--- config.mk ---
export PLATFORM = asap7
export DESIGN_NAME = alu_issue_flat
export DESIGN_NICKNAME = d
export VERILOG_FILES = /design/src/rtl/alu_issue_if.sv /design/src/rtl/alu_issue.sv /design/src/flat_wrapper.sv
export SDC_FILE = /design/constraint.sdc
export NUM_CORES = 1
export LEC_CHECK = 0
export ABC_AREA = 1
export BUFFER_PORTS_ARGS = -buffer_cell BUFx2_ASAP7_75t_R
export CORE_MARGIN = 3
export CORE_UTILIZATION = 30
export CORNER = BC
export DETAILED_ROUTE_END_ITERATION = 12
export PLACE_DENSITY = 0.63
export SETUP_SLACK_MARGIN = 50.0
export SLEW_MARGIN = 20
export SYNTH_ARGS = -nofsm -noshare
export SYNTH_HDL_FRONTEND = slang
export SYNTH_SLANG_ARGS = --single-unit
--- constraint.sdc ---
# times in ps, capacitances in fF
create_clock -name clk -period 500 [get_ports clk]
set_input_delay 100 -clock clk [delete_from_list [all_inputs] [get_ports clk]]
set_output_delay 100 -clock clk [all_outputs]
set_load 1 [all_outputs]
--- src/rtl/alu_issue_if.sv ---
`default_nettype none
// ============================================================================
// Module      : alu_issue_if
// Description : Instruction fetch, register-file read, ALU issue and result
//               return signals for the alu_issue stage.
// Revision    : 1.0 - initial release
// ============================================================================
interface alu_issue_if;
    logic        in_valid;
    logic        in_ready;
    logic [31:0] instr;
    logic [3:0]  rf_addr1;
    logic [3:0]  rf_addr2;
    logic [31:0] rf_data1;
    logic [31:0] rf_data2;
    logic        out_valid;
    logic        out_ready;
    logic [31:0] a;
    logic [31:0] b;
    logic [4:0]  alu_control;
    logic [3:0]  rd;
    logic        wb_en;
    logic        is_cmp;
    logic        res_valid;
    logic        res_cmp;
    logic [31:0] result;
    logic        flags_e;
    logic        flags_gt;
    logic        illegal;
    logic [15:0] issue_count;

    // Issue stage side
    modport slave (
        input  in_valid, instr, rf_data1, rf_data2, out_ready,
               res_valid, res_cmp, result,
        output in_ready, rf_addr1, rf_addr2, out_valid, a, b, alu_control,
               rd, wb_en, is_cmp, flags_e, flags_gt, illegal, issue_count
    );

    // Surrounding pipeline side
    modport master (
        output in_valid, instr, rf_data1, rf_data2, out_ready,
               res_valid, res_cmp, result,
        input  in_ready, rf_addr1, rf_addr2, out_valid, a, b, alu_control,
               rd, wb_en, is_cmp, flags_e, flags_gt, illegal, issue_count
    );
endinterface
`default_nettype wire

--- src/rtl/alu_issue.sv ---
`default_nettype none
// ============================================================================
// Module      : alu_issue
// Description : Decodes one instruction per cycle, forms ALU operands and
//               holds the issued op in a single-entry output register.
// Revision    : 1.0 - initial release
// ============================================================================
module alu_issue #(
    parameter logic [4:0] ILL_CODE = 5'b11111
) (
    input  wire logic  clk,
    input  wire logic  rst,
    alu_issue_if.slave bus
);

    typedef enum logic [0:0] {
        S_EMPTY = 1'b0,
        S_FULL  = 1'b1
    } state_t;

    localparam logic [4:0] c_OP_CMP = 5'd5;
    localparam logic [4:0] c_OP_NOT = 5'd8;
    localparam logic [4:0] c_OP_MOV = 5'd9;
    localparam logic [4:0] c_OP_LSL = 5'd10;
    localparam logic [4:0] c_OP_LSR = 5'd11;
    localparam logic [4:0] c_OP_ASR = 5'd12;
    localparam logic [4:0] c_OP_NOP = 5'd13;
    localparam logic [4:0] c_OP_LD  = 5'd14;
    localparam logic [4:0] c_OP_ST  = 5'd15;
    localparam logic [4:0] c_OP_RET = 5'd20;

    // Instruction fields
    logic [4:0]  w_opcode;
    logic        w_imm_sel;
    logic [3:0]  w_rd;
    logic [17:0] w_imm;
    logic [1:0]  w_mod;
    logic [31:0] w_imm_ext;
    logic [31:0] w_op2;
    logic        w_bad_mod;

    // Decoded op
    logic        w_issue;
    logic        w_illegal;
    logic [4:0]  w_ctrl;
    logic [31:0] w_a;
    logic [31:0] w_b;
    logic        w_wb;
    logic        w_cmp;

    logic        w_accept;
    logic        w_load;

    state_t      r_state;
    logic [31:0] r_a;
    logic [31:0] r_b;
    logic [4:0]  r_ctrl;
    logic [3:0]  r_rd;
    logic        r_wb;
    logic        r_cmp;
    logic        r_flags_e;
    logic        r_flags_gt;
    logic        r_illegal;
    logic [15:0] r_count;

    assign w_opcode  = bus.instr[31:27];
    assign w_imm_sel = bus.instr[26];
    assign w_rd      = bus.instr[25:22];
    assign w_imm     = bus.instr[17:0];
    assign w_mod     = w_imm[17:16];
    assign w_bad_mod = w_imm_sel && (w_mod == 2'b11);

    assign bus.rf_addr1 = bus.instr[21:18];
    assign bus.rf_addr2 = bus.instr[17:14];

    always_comb begin
        w_imm_ext = 32'h0;
        case (w_mod)
            2'b00:   w_imm_ext = {{16{w_imm[15]}}, w_imm[15:0]};
            2'b01:   w_imm_ext = {16'h0, w_imm[15:0]};
            2'b10:   w_imm_ext = {w_imm[15:0], 16'h0};
            default: w_imm_ext = 32'h0;
        endcase
    end

    assign w_op2 = w_imm_sel ? w_imm_ext : bus.rf_data2;

    // Opcodes 13 and 16..20 fall through with neither issue nor illegal set,
    // so they are consumed silently.
    always_comb begin
        w_issue   = 1'b0;
        w_illegal = 1'b0;
        w_ctrl    = ILL_CODE;
        w_a       = 32'h0;
        w_b       = w_op2;
        w_wb      = 1'b0;
        w_cmp     = 1'b0;
        if (w_bad_mod || (w_opcode > c_OP_RET)) begin
            w_illegal = 1'b1;
        end else if (w_opcode <= 5'd7) begin
            w_issue = 1'b1;
            w_ctrl  = w_opcode;
            w_a     = bus.rf_data1;
            w_wb    = (w_opcode != c_OP_CMP);
            w_cmp   = (w_opcode == c_OP_CMP);
        end else begin
            case (w_opcode)
                c_OP_NOT: begin
                    w_issue = 1'b1;
                    w_ctrl  = 5'd8;
                    w_a     = w_op2;
                    w_b     = 32'h0;
                    w_wb    = 1'b1;
                end
                c_OP_MOV: begin
                    w_issue = 1'b1;
                    w_ctrl  = 5'd0;
                    w_wb    = 1'b1;
                end
                c_OP_LSL, c_OP_LSR, c_OP_ASR: begin
                    w_issue = 1'b1;
                    w_ctrl  = w_opcode - 5'd1;
                    w_a     = bus.rf_data1;
                    w_wb    = 1'b1;
                end
                c_OP_LD, c_OP_ST: begin
                    w_issue = 1'b1;
                    w_ctrl  = 5'd0;
                    w_a     = bus.rf_data1;
                    w_wb    = (w_opcode == c_OP_LD);
                end
                c_OP_NOP: w_issue = 1'b0;
                default:  w_issue = 1'b0;
            endcase
        end
    end

    assign bus.in_ready = (r_state == S_EMPTY) || bus.out_ready;
    assign w_accept     = bus.in_valid && bus.in_ready;
    assign w_load       = w_accept && w_issue;

    always_ff @(posedge clk) begin
        if (rst) begin
            r_state    <= S_EMPTY;
            r_a        <= 32'h0;
            r_b        <= 32'h0;
            r_ctrl     <= ILL_CODE;
            r_rd       <= 4'h0;
            r_wb       <= 1'b0;
            r_cmp      <= 1'b0;
            r_flags_e  <= 1'b0;
            r_flags_gt <= 1'b0;
            r_illegal  <= 1'b0;
            r_count    <= 16'h0;
        end else begin
            r_illegal <= w_accept && w_illegal;

            if (bus.res_valid && bus.res_cmp) begin
                r_flags_e  <= (bus.result == 32'd0);
                r_flags_gt <= (bus.result == 32'd1);
            end

            if (w_load) begin
                r_count <= r_count + 16'd1;
            end

            case (r_state)
                S_EMPTY: begin
                    if (w_load) begin
                        r_state <= S_FULL;
                        r_a     <= w_a;
                        r_b     <= w_b;
                        r_ctrl  <= w_ctrl;
                        r_rd    <= w_rd;
                        r_wb    <= w_wb;
                        r_cmp   <= w_cmp;
                    end
                end
                S_FULL: begin
                    // Without out_ready the held op stays frozen.
                    if (bus.out_ready) begin
                        if (w_load) begin
                            r_a    <= w_a;
                            r_b    <= w_b;
                            r_ctrl <= w_ctrl;
                            r_rd   <= w_rd;
                            r_wb   <= w_wb;
                            r_cmp  <= w_cmp;
                        end else begin
                            r_state <= S_EMPTY;
                            r_a     <= 32'h0;
                            r_b     <= 32'h0;
                            r_ctrl  <= ILL_CODE;
                            r_rd    <= 4'h0;
                            r_wb    <= 1'b0;
                            r_cmp   <= 1'b0;
                        end
                    end
                end
                default: r_state <= S_EMPTY;
            endcase
        end
    end

    assign bus.out_valid   = (r_state == S_FULL);
    assign bus.a           = r_a;
    assign bus.b           = r_b;
    assign bus.alu_control = r_ctrl;
    assign bus.rd          = r_rd;
    assign bus.wb_en       = r_wb;
    assign bus.is_cmp      = r_cmp;
    assign bus.flags_e     = r_flags_e;
    assign bus.flags_gt    = r_flags_gt;
    assign bus.illegal     = r_illegal;
    assign bus.issue_count = r_count;

endmodule
`default_nettype wire
--- src/flat_wrapper.sv ---
// flat-port wrapper written by rule: the top's interface ports become plain ports
module alu_issue_flat 
#(
    parameter logic [4:0] ILL_CODE = 5'b11111
)
  (clk, rst, bus_in_valid, bus_instr, bus_rf_data1, bus_rf_data2, bus_out_ready, bus_res_valid, bus_res_cmp, bus_result, bus_in_ready, bus_rf_addr1, bus_rf_addr2, bus_out_valid, bus_a, bus_b, bus_alu_control, bus_rd, bus_wb_en, bus_is_cmp, bus_flags_e, bus_flags_gt, bus_illegal, bus_issue_count);
  alu_issue_if bus_i ();
  input  wire logic clk;
  input  wire logic rst;
  input wire logic [$bits(bus_i.in_valid)-1:0] bus_in_valid;
  input wire logic [$bits(bus_i.instr)-1:0] bus_instr;
  input wire logic [$bits(bus_i.rf_data1)-1:0] bus_rf_data1;
  input wire logic [$bits(bus_i.rf_data2)-1:0] bus_rf_data2;
  input wire logic [$bits(bus_i.out_ready)-1:0] bus_out_ready;
  input wire logic [$bits(bus_i.res_valid)-1:0] bus_res_valid;
  input wire logic [$bits(bus_i.res_cmp)-1:0] bus_res_cmp;
  input wire logic [$bits(bus_i.result)-1:0] bus_result;
  output wire logic [$bits(bus_i.in_ready)-1:0] bus_in_ready;
  output wire logic [$bits(bus_i.rf_addr1)-1:0] bus_rf_addr1;
  output wire logic [$bits(bus_i.rf_addr2)-1:0] bus_rf_addr2;
  output wire logic [$bits(bus_i.out_valid)-1:0] bus_out_valid;
  output wire logic [$bits(bus_i.a)-1:0] bus_a;
  output wire logic [$bits(bus_i.b)-1:0] bus_b;
  output wire logic [$bits(bus_i.alu_control)-1:0] bus_alu_control;
  output wire logic [$bits(bus_i.rd)-1:0] bus_rd;
  output wire logic [$bits(bus_i.wb_en)-1:0] bus_wb_en;
  output wire logic [$bits(bus_i.is_cmp)-1:0] bus_is_cmp;
  output wire logic [$bits(bus_i.flags_e)-1:0] bus_flags_e;
  output wire logic [$bits(bus_i.flags_gt)-1:0] bus_flags_gt;
  output wire logic [$bits(bus_i.illegal)-1:0] bus_illegal;
  output wire logic [$bits(bus_i.issue_count)-1:0] bus_issue_count;
  assign bus_i.in_valid = bus_in_valid;
  assign bus_i.instr = bus_instr;
  assign bus_i.rf_data1 = bus_rf_data1;
  assign bus_i.rf_data2 = bus_rf_data2;
  assign bus_i.out_ready = bus_out_ready;
  assign bus_i.res_valid = bus_res_valid;
  assign bus_i.res_cmp = bus_res_cmp;
  assign bus_i.result = bus_result;
  assign bus_in_ready = bus_i.in_ready;
  assign bus_rf_addr1 = bus_i.rf_addr1;
  assign bus_rf_addr2 = bus_i.rf_addr2;
  assign bus_out_valid = bus_i.out_valid;
  assign bus_a = bus_i.a;
  assign bus_b = bus_i.b;
  assign bus_alu_control = bus_i.alu_control;
  assign bus_rd = bus_i.rd;
  assign bus_wb_en = bus_i.wb_en;
  assign bus_is_cmp = bus_i.is_cmp;
  assign bus_flags_e = bus_i.flags_e;
  assign bus_flags_gt = bus_i.flags_gt;
  assign bus_illegal = bus_i.illegal;
  assign bus_issue_count = bus_i.issue_count;
  alu_issue #(.ILL_CODE(ILL_CODE)) u_core (.clk(clk), .rst(rst), .bus(bus_i));
endmodule
==> flow_metrics.py, run 1 <==
metrics = {
    "synth": {
        "synth_ff_type": "DFFHQNx1",
        "yosys_register_bits": 95,
        "synth.most_common_cell": "INVx1",
        "syn-mean-instance-area_sq_um": 0.1136,
        "synth.top_cell.area_share": 0.3003,
        "syn_area_sq_um": 92.26,
        "ys_top_cells_by_area": "DFFHQNx1, AOI21x1, NAND2x1, OAI21x1, INVx1",
        "seq_area_frac_synth": 0.3003,
        "syn_inst": 812,
        "yosys_warnings": 1,
        "ys_async_sr_fraction": 0,
        "yosysTopAreaCell": "DFFHQNx1",
        "synth_nets": 946,
        "ys_types": 27,
        "synth_commonest_cells": "INVx1, AOI21x1, NAND2x1",
    },
    "power_and_ir_drop": {
        "power.density_mw_per_mm2": 6534,
        "p_leak_nw": 64.99,
        "vdd_drop_max_v": 0.001229,
    },
    "detailed_routing": {
        "drtIter0Drc": 60,
        "route.antenna.remaining_nets": 0,
        "vias_per_cell": 6.509,
        "drt_wl_total_mm": 3.052,
        "wl_per_cell_um": 2.687,
        "dr.pass1.iters": 2,
        "drc": 0,
        "via_count": 7394,
    },
    "clock_network": {
        "cts-root-buf": "BUFx4",
        "cts.sinks": 95,
        "htree_levels": 3,
        "cts_inserted_buffers": 9,
        "cts_tree": "done",
        "postCtsSetupBuffers": 0,
        "clk_latency_ps": 52,
        "cts.repair.resized": 0,
        "ctsHoldBuffers": 0,
        "clk_path_buf_depth": 2,
        "cts.clk_slew.worst_paths_ps": 25,
    },
    "sta": {
        "finalSetupViolCount": 0,
        "min_period_over_period": 0.7059,
        "relSlewSlack": 0.4726,
        "tightest_slew_ps": 168.8,
        "fmax_mhz": 2833,
        "finalSetupTns_ps": 0,
        "clock_skew_ps": 4.981,
        "hold_violations": 0,
        "drv_slew": 0,
        "min_period_ps": 353.0,
        "rsz0062_at_grt": "false",
    },
    "worst_setup_path": {
        "arrival_ps": 404,
        "critical_path.startpoint_type": "input port",
        "path_max_fanout": 33,
        "worstReg2RegStart": "u_core.bus.out_valid",
        "startpoint": "bus_instr[29]",
        "critPathKind": "in -> reg",
        "required_ps": 551,
        "end_kind": "flop",
    },
    "cells_and_area": {
        "drive_gt1_frac": 0.3125,
        "diodes": 0,
        "fillerInstances": 1575,
        "areaGrowthSynthToFinish_pct": 20.50,
        "finalNonFillerCells": 1136,
        "final_nets": 1139,
    },
    "die": {
        "initial_utilization": 0.3052,
        "rows": 64,
        "die_x_um": 23.54,
        "die-area_sq_um": 553.9,
        "die_y_um": 23.54,
        "core-area_sq_um": 302.3,
        "ioPinCount": 238,
    },
    "place": {
        "gp_congestion": 0.5492,
        "placed_cells": 1122,
        "port_buffers": 229,
        "place_hpwl_mm": 2.524,
    },
    "global_routing": {
        "use_m4": 0.05382,
        "track_usage": 0.06514,
        "grt_pass1_vias": 7007,
        "grt_use_m2": 0.1338,
        "grt_pass1_wl_mm": 4.350,
        "gr-max-usage-layer": "M2",
        "overflow": 0,
        "grt_max_degree": 52,
        "m3_usage": 0.09694,
    },
    "min_path": {
        "min-delay-start": "u_core.bus.issue_count[1]",
        "hp-class": "reg -> reg",
    },
    "flow_run": {
        "max-cap-violations": 0,
    },
    "outcome": {
        "run_status": "complete, no violations",
    },
}
-- cell type report --
class	instances	area, sq um	share of cell area
Clock buffer	12	1.662	0.01495
Clock inverter	2	0.1458	0.001311
Inverter	158	6.998	0.06295
Multi-Input combinational cell	502	53.25	0.4790
Sequential cell	95	27.70	0.2492
Tap cell	128	3.732	0.03357
Timing Repair Buffer	239	17.69	0.1591
-- layout by cell type, fill, tap and decap left out, drive strengths merged, types with 7 or more instances in the layout --
cell / instances
OAI22: 17
BUF: 251
AOI22: 18
AND2: 23
AND3: 8
OR4: 7
OA21: 23
NAND2: 122
INV: 160
AO21: 29
OAI21: 62
DFFHQN: 95
NOR2: 45
AOI21: 127
-- registers in the layout, indices dropped and copies added, names as in the netlist --
signal and cells:
u_core.bus.wb_en 1, u_core.bus.flags_e 1, u_core.bus.b 32, u_core.bus.alu_control 5
u_core.bus.a 32, u_core.bus.out_valid 1, u_core.bus.flags_gt 1, u_core.bus.issue_count 16
u_core.bus.is_cmp 1, u_core.bus.illegal 1, u_core.bus.rd 4
-- worst max-delay path, cell delays in order --
cell and delay, ps:
BUFx2 16, NAND2x1 17, INVx1 14, NAND2x2 14
NAND2x2 23, OAI21x1 25, BUFx3 48, INVx1 63
NAND2x1 34, NOR2x1 18, NOR2x1 11, NOR2x1 8
-- kinds of logic after synthesis --
| family | share of synthesized area |
|---|---|
| compound gates | 0.3491 |
| simple gates | 0.2193 |
| buf+inv | 0.1226 |
| flops | 0.3003 |
| xor+xnor | 0.008692 |
-- report_power, final --
| group | switching (mW) | internal (mW) |
|---|---|---|
| Combinational | 0.132 | 0.0857 |
| Clock | 0.103 | 0.0878 |
| Sequential | 0.00573 | 0.312 |
| Total | 0.241 | 0.486 |
-- per-layer routing --
metal	up-vias	part of all wire	routed length, um
M1	2963	-	-
M2	3866	0.37	1116
M3	434	0.36	1087
M4	127	0.17	522
M5	4	0.11	324
M6	0	0	0
M7	-	0	0
-- worst paths after layout --
check                              end  slack (ps)  depth (start not counted)
min          u_core.bus.issue_count[1]          45                          1
max reg2reg  u_core.bus.issue_count[5]         195                         11
min reg2reg  u_core.bus.issue_count[1]          45                          1
max          u_core.bus.issue_count[5]         147                         12
-- metrics by stage --
step                      setup slack [ps]  instance area, sq um  power, mW    util  hold WS, ps
after floorplan                      201.6                 92.26     0.4864       -        41.51
after detailed placement             90.11                 109.4     0.5500  0.3617        43.40
after CTS                            151.2                 111.2     0.7316  0.3677        43.97
after global placement               89.70                 109.4     0.5493  0.3617        44.05
final                                147.0                 111.2     0.7264  0.3677        45.01
after global routing                 133.5                 111.2     0.7495  0.3677        46.45
No activity file was read; power rests on OpenSTA's default activity.
==> run 2: changes to the inputs <==
Settings changed: ABC_AREA 1 to 0.
Clock period 500 ps to 355 ps, I/O delays scaled along.
==> run 2 against run 1 <==
Register-to-register slack worse by 78 ps. Synthesized cell count is 9.5% lower. Wire length up 2.0%. Core utilization increased by 0.14 points. Critical path type is now reg -> reg. Design area fell by 5.2%. Clock-buffer cell count rose by 1. Clock power grew 34%. Total power increased by 25%. Sequential power rose by 35%. Critical path depth decreased by 6. Final cell count decreased by 7.8%.
==> flow_metrics.py, run 2 <==
metrics = {
    "worst_setup_path": {
        "cpMaxStageDelayCell": "AO32x1",
        "r2r-end": "u_core.bus.b[8]",
        "arrival_ps": 281,
        "path_max_fanout": 16,
        "critical_path.startpoint_type": "flop",
        "critPathKind": "reg -> reg",
        "required_ps": 398,
        "max_stage_delay_ps": 59,
        "r2r_slack_ps": 117,
        "worst_r2r_path_depth": 6,
        "cp_cell_sequence": "OAI21x1 > NOR2x1 > AO32x1 > BUFx6f > OAI22x1 > AND2x2",
        "end_kind": "flop",
        "worstReg2RegStart": "u_core.bus.out_valid",
    },
    "clock_network": {
        "cts.repair.resized": 0,
        "clk_latency_ps": 50,
        "clk_path_buf_depth": 2,
        "ctsHoldBuffers": 0,
        "cts.sinks": 95,
        "cts_inserted_buffers": 9,
        "cts_tree": "done",
        "cts.clk_slew.worst_paths_ps": 20,
        "cts-root-buf": "BUFx4",
        "htree_levels": 3,
        "postCtsSetupBuffers": 0,
    },
    "place": {
        "place_hpwl_mm": 2.510,
        "placed_cells": 1032,
        "gp_congestion": 0.5458,
        "port_buffers": 229,
    },
    "sta": {
        "finalSetupViolCount": 0,
        "finalSetupTns_ps": 0,
        "hold_violations": 0,
        "min_period_ps": 238.1,
        "relSlewSlack": 0.6338,
        "clock_skew_ps": 2.752,
        "rsz0062_at_grt": "false",
        "tightest_slew_ps": 117.2,
        "drv_slew": 0,
        "min_period_over_period": 0.6707,
        "fmax_mhz": 4200,
    },
    "global_routing": {
        "overflow": 0,
        "track_usage": 0.06745,
        "grt_use_m2": 0.1326,
        "grt_pass1_vias": 6589,
        "grt_max_degree": 52,
        "grt_pass1_wl_mm": 4.320,
        "gr-max-usage-layer": "M2",
        "use_m4": 0.05294,
        "m3_usage": 0.1103,
    },
    "synth": {
        "synth_nets": 869,
        "synth-compound-area-share": 0.2537,
        "syn-mean-instance-area_sq_um": 0.1199,
        "synthAdderAreaFrac": 0,
        "yosys_register_bits": 95,
        "seq_area_frac_synth": 0.3144,
        "ys_top_cells_by_area": "DFFHQNx1, AND3x1, AND2x2, OA21x2, OA31x2",
        "yosys_warnings": 1,
        "syn_area_sq_um": 88.11,
        "ys_async_sr_fraction": 0,
        "synth_xor_area_frac": 0.009101,
        "synth_comb_area_leader": "simple AND/OR/NAND/NOR gates",
        "synth_commonest_cells": "INVx1, DFFHQNx1, AND3x1",
        "syn_inst": 735,
        "ys_types": 33,
        "synth.most_common_cell": "INVx1",
        "synth_ff_type": "DFFHQNx1",
        "synth-simple-area-share": 0.2997,
        "synth.top_cell.area_share": 0.3144,
        "yosysTopAreaCell": "DFFHQNx1",
    },
    "flow_run": {
        "max-cap-violations": 0,
    },
    "detailed_routing": {
        "vias_per_cell": 6.943,
        "via_count": 7269,
        "wl_per_cell_um": 2.972,
        "route.antenna.remaining_nets": 0,
        "drt_wl_total_mm": 3.112,
        "drtIter0Drc": 181,
        "dr.pass1.iters": 4,
        "drc": 0,
    },
    "min_path": {
        "min-delay-start": "bus_in_valid",
        "hp-class": "in -> reg",
        "hold-path-endpoint": "u_core.bus.illegal",
        "hold_depth": 2,
    },
    "die": {
        "die_x_um": 23.14,
        "die-area_sq_um": 535.3,
        "ioPinCount": 238,
        "initial_utilization": 0.3084,
        "core-area_sq_um": 285.7,
        "rows": 62,
        "die_y_um": 23.14,
    },
    "power_and_ir_drop": {
        "power.density_mw_per_mm2": 8639,
        "p_leak_nw": 69.47,
        "vdd_drop_max_v": 0.002381,
    },
    "cells_and_area": {
        "final_common_cell": "BUFx2",
        "areaGrowthSynthToFinish_pct": 19.66,
        "drive_gt1_frac": 0.5395,
        "diodes": 0,
        "final_nets": 1053,
        "layout_common_cells": "BUFx2, INVx1, DFFHQNx1",
        "finalNonFillerCells": 1047,
        "fillerInstances": 1508,
    },
    "outcome": {
        "run_status": "complete, no violations",
    },
}
[run 2: how the worst max path moves through the flow]
stage	start	end	slack, ps
after floorplan	bus_instr[30]	u_core.bus.b[12]	119
after global placement	bus_instr[16]	u_core.bus.a[16]	71
after detailed placement	bus_instr[16]	u_core.bus.a[16]	69
after CTS	u_core.bus.out_valid	u_core.bus.b[10]	124
after global routing	u_core.bus.out_valid	u_core.bus.b[13]	111
final	u_core.bus.out_valid	u_core.bus.b[8]	117
[run 2: routing by layer]
layer	wire, um	vias to the layer above
M4	489	162
M3	1190	458
M6	0	0
M5	300	4
M1	-	2876
M7	0	-
M2	1131	3769
[run 2: critical path: cells and delay by family (launching register included)]
| kind | cells | cell delay [ps] |
|---|---|---|
| AOI/OAI and AO/OA | 3 | 91 |
| and+or+nand+nor | 2 | 39 |
| buffers and inverters | 1 | 36 |
| DFF | 1 | 52 |
[run 2: report_power, final]
group	switching, mW	internal (mW)
Combinational	0.114	0.113
Clock	0.142	0.112
Sequential	0.00613	0.424
Total	0.262	0.649
[run 2: layout make-up]
type	instances	area (sq um)	area share
clock inverters	2	0.1458	0.001383
inverters	106	4.680	0.04439
well taps	124	3.616	0.03430
flip-flops and latches	95	27.70	0.2628
clock buffers	13	1.575	0.01494
repair buffers	243	18.15	0.1722
multi-input cells	464	49.56	0.4701
[run 2: stage by stage]
step	hold WS, ps	utilization	worst slack, ps	instance area [sq um]	total power [mW]
after floorplan	39.01	-	118.5	88.11	0.6123
after global placement	41.41	0.3631	71.14	103.7	0.6746
after detailed placement	40.95	0.3631	69.15	103.7	0.6749
after CTS	28.14	0.3691	123.9	105.4	0.9162
after global routing	27.05	0.3691	111.4	105.4	0.9374
final	29.93	0.3691	116.9	105.4	0.9108
[run 2: kinds of logic (layout without fill, tap and decap cells)]
group / count (synthesis) / count (layout)
compound gates: 170 / 170
xor+xnor: 5 / 5
buf+inv: 176 / 364
flops: 95 / 95
simple gates: 289 / 289
==> run 3: changes to the inputs <==
Settings changed: ABC_AREA 0 to 1.
Clock period 355 ps to 220 ps, I/O delays scaled along.
==> run 3 against run 2 <==
Hold slack lost 27 ps. Combinational power grew to 2.7 times the previous value. Core utilization grew 6.1 points. Register-to-register slack lost 100 ps. First-iteration DRC count shrank 59%. Design area grew 23%. Die area grew 3.5%. Final cell count grew 21%. Maximum frequency grew 16%. Flip-flop and latch count is the same. Clock-buffer cell count grew 2. Largest power group unchanged.
==> flow_metrics.py, run 3 (synthesis results as in run 1) <==
metrics = {
    "sta": {
        "relSlewSlack": 0.6391,
        "rsz0062_at_grt": "true",
        "finalSetupTns_ps": 0,
        "clock_skew_ps": 3.214,
        "hold_violations": 0,
        "min_period_over_period": 0.9295,
        "finalSetupViolCount": 0,
        "drv_slew": 0,
        "fmax_mhz": 4890,
        "min_period_ps": 204.5,
        "tightest_slew_ps": 115.5,
        "holdWs_ps": 3.143,
        "timing.final.ws_setup_ps": 15.50,
    },
    "power_and_ir_drop": {
        "p_leak_nw": 88.23,
        "vdd_drop_max_v": 0.004432,
        "power.density_mw_per_mm2": 14200,
        "fin_total_pwr_mw": 1.847,
    },
    "die": {
        "die_y_um": 23.54,
        "die_x_um": 23.54,
        "core-area_sq_um": 302.3,
        "ioPinCount": 238,
        "initial_utilization": 0.3052,
        "rows": 64,
        "die-area_sq_um": 553.9,
    },
    "worst_setup_path": {
        "r2r_slack_ps": 15,
        "required_ps": 262,
        "path_max_fanout": 6,
        "r2r-end": "u_core.bus.a[3]",
        "end_kind": "flop",
        "critPathKind": "reg -> reg",
        "critical_path.startpoint_type": "flop",
        "worst_r2r_path_depth": 11,
        "worstReg2RegStart": "u_core.bus.out_valid",
        "arrival_ps": 246,
    },
    "cells_and_area": {
        "finalCoreUtilization": 0.4302,
        "areaGrowthSynthToFinish_pct": 40.96,
        "final_nets": 1270,
        "diodes": 0,
        "drive_gt1_frac": 0.4351,
        "finalNonFillerCells": 1268,
        "finalInstanceArea_sq_um": 130.1,
        "fillerInstances": 1539,
        "final_common_cell": "BUFx2",
        "layout_common_cells": "BUFx2, INVx1, AOI21x1",
    },
    "global_routing": {
        "grt_pass1_vias": 7641,
        "overflow": 0,
        "grt_pass1_wl_mm": 4.672,
        "track_usage": 0.06897,
        "grt_max_degree": 28,
    },
    "detailed_routing": {
        "wl_m4_um": 509,
        "wl_m2_mm": 1.187,
        "drt_wl_total_mm": 3.250,
        "via_count": 8141,
        "drc": 0,
        "wl_per_cell_um": 2.563,
        "route.antenna.remaining_nets": 0,
        "vias_per_cell": 6.420,
        "dr.pass1.iters": 4,
        "top_layer_used": "M5",
        "drtIter0Drc": 74,
        "wl_m3_mm": 1.312,
    },
    "place": {
        "dp_worst_setup_slack_ps": -13.58,
        "place_hpwl_mm": 2.681,
        "place_area_sq_um": 119.1,
        "gp_congestion": 0.5687,
        "port_buffers": 229,
        "placed_cells": 1198,
    },
    "clock_network": {
        "clk_path_buf_depth": 2,
        "cts-root-buf": "BUFx4",
        "ctsHoldBuffers": 0,
        "cts_tree": "done",
        "clk_latency_ps": 52,
        "cts.clk_slew.worst_paths_ps": 25,
        "htree_levels": 3,
        "cts_inserted_buffers": 9,
        "cts.sinks": 95,
    },
    "flow_run": {
        "max-cap-violations": 0,
    },
    "min_path": {
        "hold_depth": 2,
        "hold-path-endpoint": "u_core.bus.illegal",
        "hp-class": "in -> reg",
        "min-delay-start": "bus_in_valid",
    },
    "outcome": {
        "run_status": "complete, no violations",
    },
}
## run 3: changes by cell type in the layout (fill, tap and decap cells not counted), sizes merged, moves of 54 or more
| cell | previous run | this run |
|---|---|---|
| AOI21 | 4 | 127 |
| AND2 | 88 | 23 |
| BUF | 256 | 384 |
| AND3 | 91 | 8 |
| OAI21 | 8 | 62 |
| NAND2 | 8 | 122 |
## run 3: worst max-delay path, cell delays in order (launching register included)
cell and delay, ps:
DFFHQNx1 44, NOR2x1 11, INVx1 11, NAND2x1 12
NOR3x1 12, OAI21x1 16, BUFx6f 19, AOI21x1 14
BUFx6f 18, BUFx12f 16, NAND2x2 7, AOI21x1 8
## run 3: where the power goes
part	internal (mW)	switching [mW]
registers	0.710	0.0129
logic	0.282	0.339
clock network	0.271	0.232
## run 3: area by class of cell
type                       instances  area, sq um  area share
multi-input combinational        502        55.05      0.4233
tap                              128        3.732     0.02870
sequential                        95        27.72      0.2131
inverter                         158        7.436     0.05717
timing repair buffer             369        33.74      0.2594
clock buffer                      15        2.289     0.01760
timing repair inverter             1      0.08748   0.0006726
## run 3: repair_timing
| action | in CTS | in global routing |
|---|---|---|
| setup buffers | 31 | 17 |
| setup endpoints to repair | 109 | 111 |
| pin swaps | 9 | 14 |
| resized for setup | 53 | 41 |
| cloned | 6 | 1 |
## run 3: how the worst max path moves through the flow
stage	cells past startpoint	end	startpoint	slack [ps]
after floorplan	10	u_core.bus.a[10]	bus_instr[28]	-3
after global placement	11	u_core.bus.a[28]	bus_instr[28]	-10
after detailed placement	12	u_core.bus.issue_count[5]	bus_instr[28]	-14
after CTS	11	u_core.bus.a[2]	u_core.bus.out_valid	17
after global routing	11	u_core.bus.a[0]	u_core.bus.out_valid	6
final	11	u_core.bus.a[3]	u_core.bus.out_valid	15
## run 3: per-layer routing
metal / vias to the layer above / track usage
M2: 4292 / 0.1410
M4: 120 / 0.05312
M3: 503 / 0.1159
M5: 0 / 0.03222
M6: 0 / 0
M7: - / 0
M1: 3226 / -
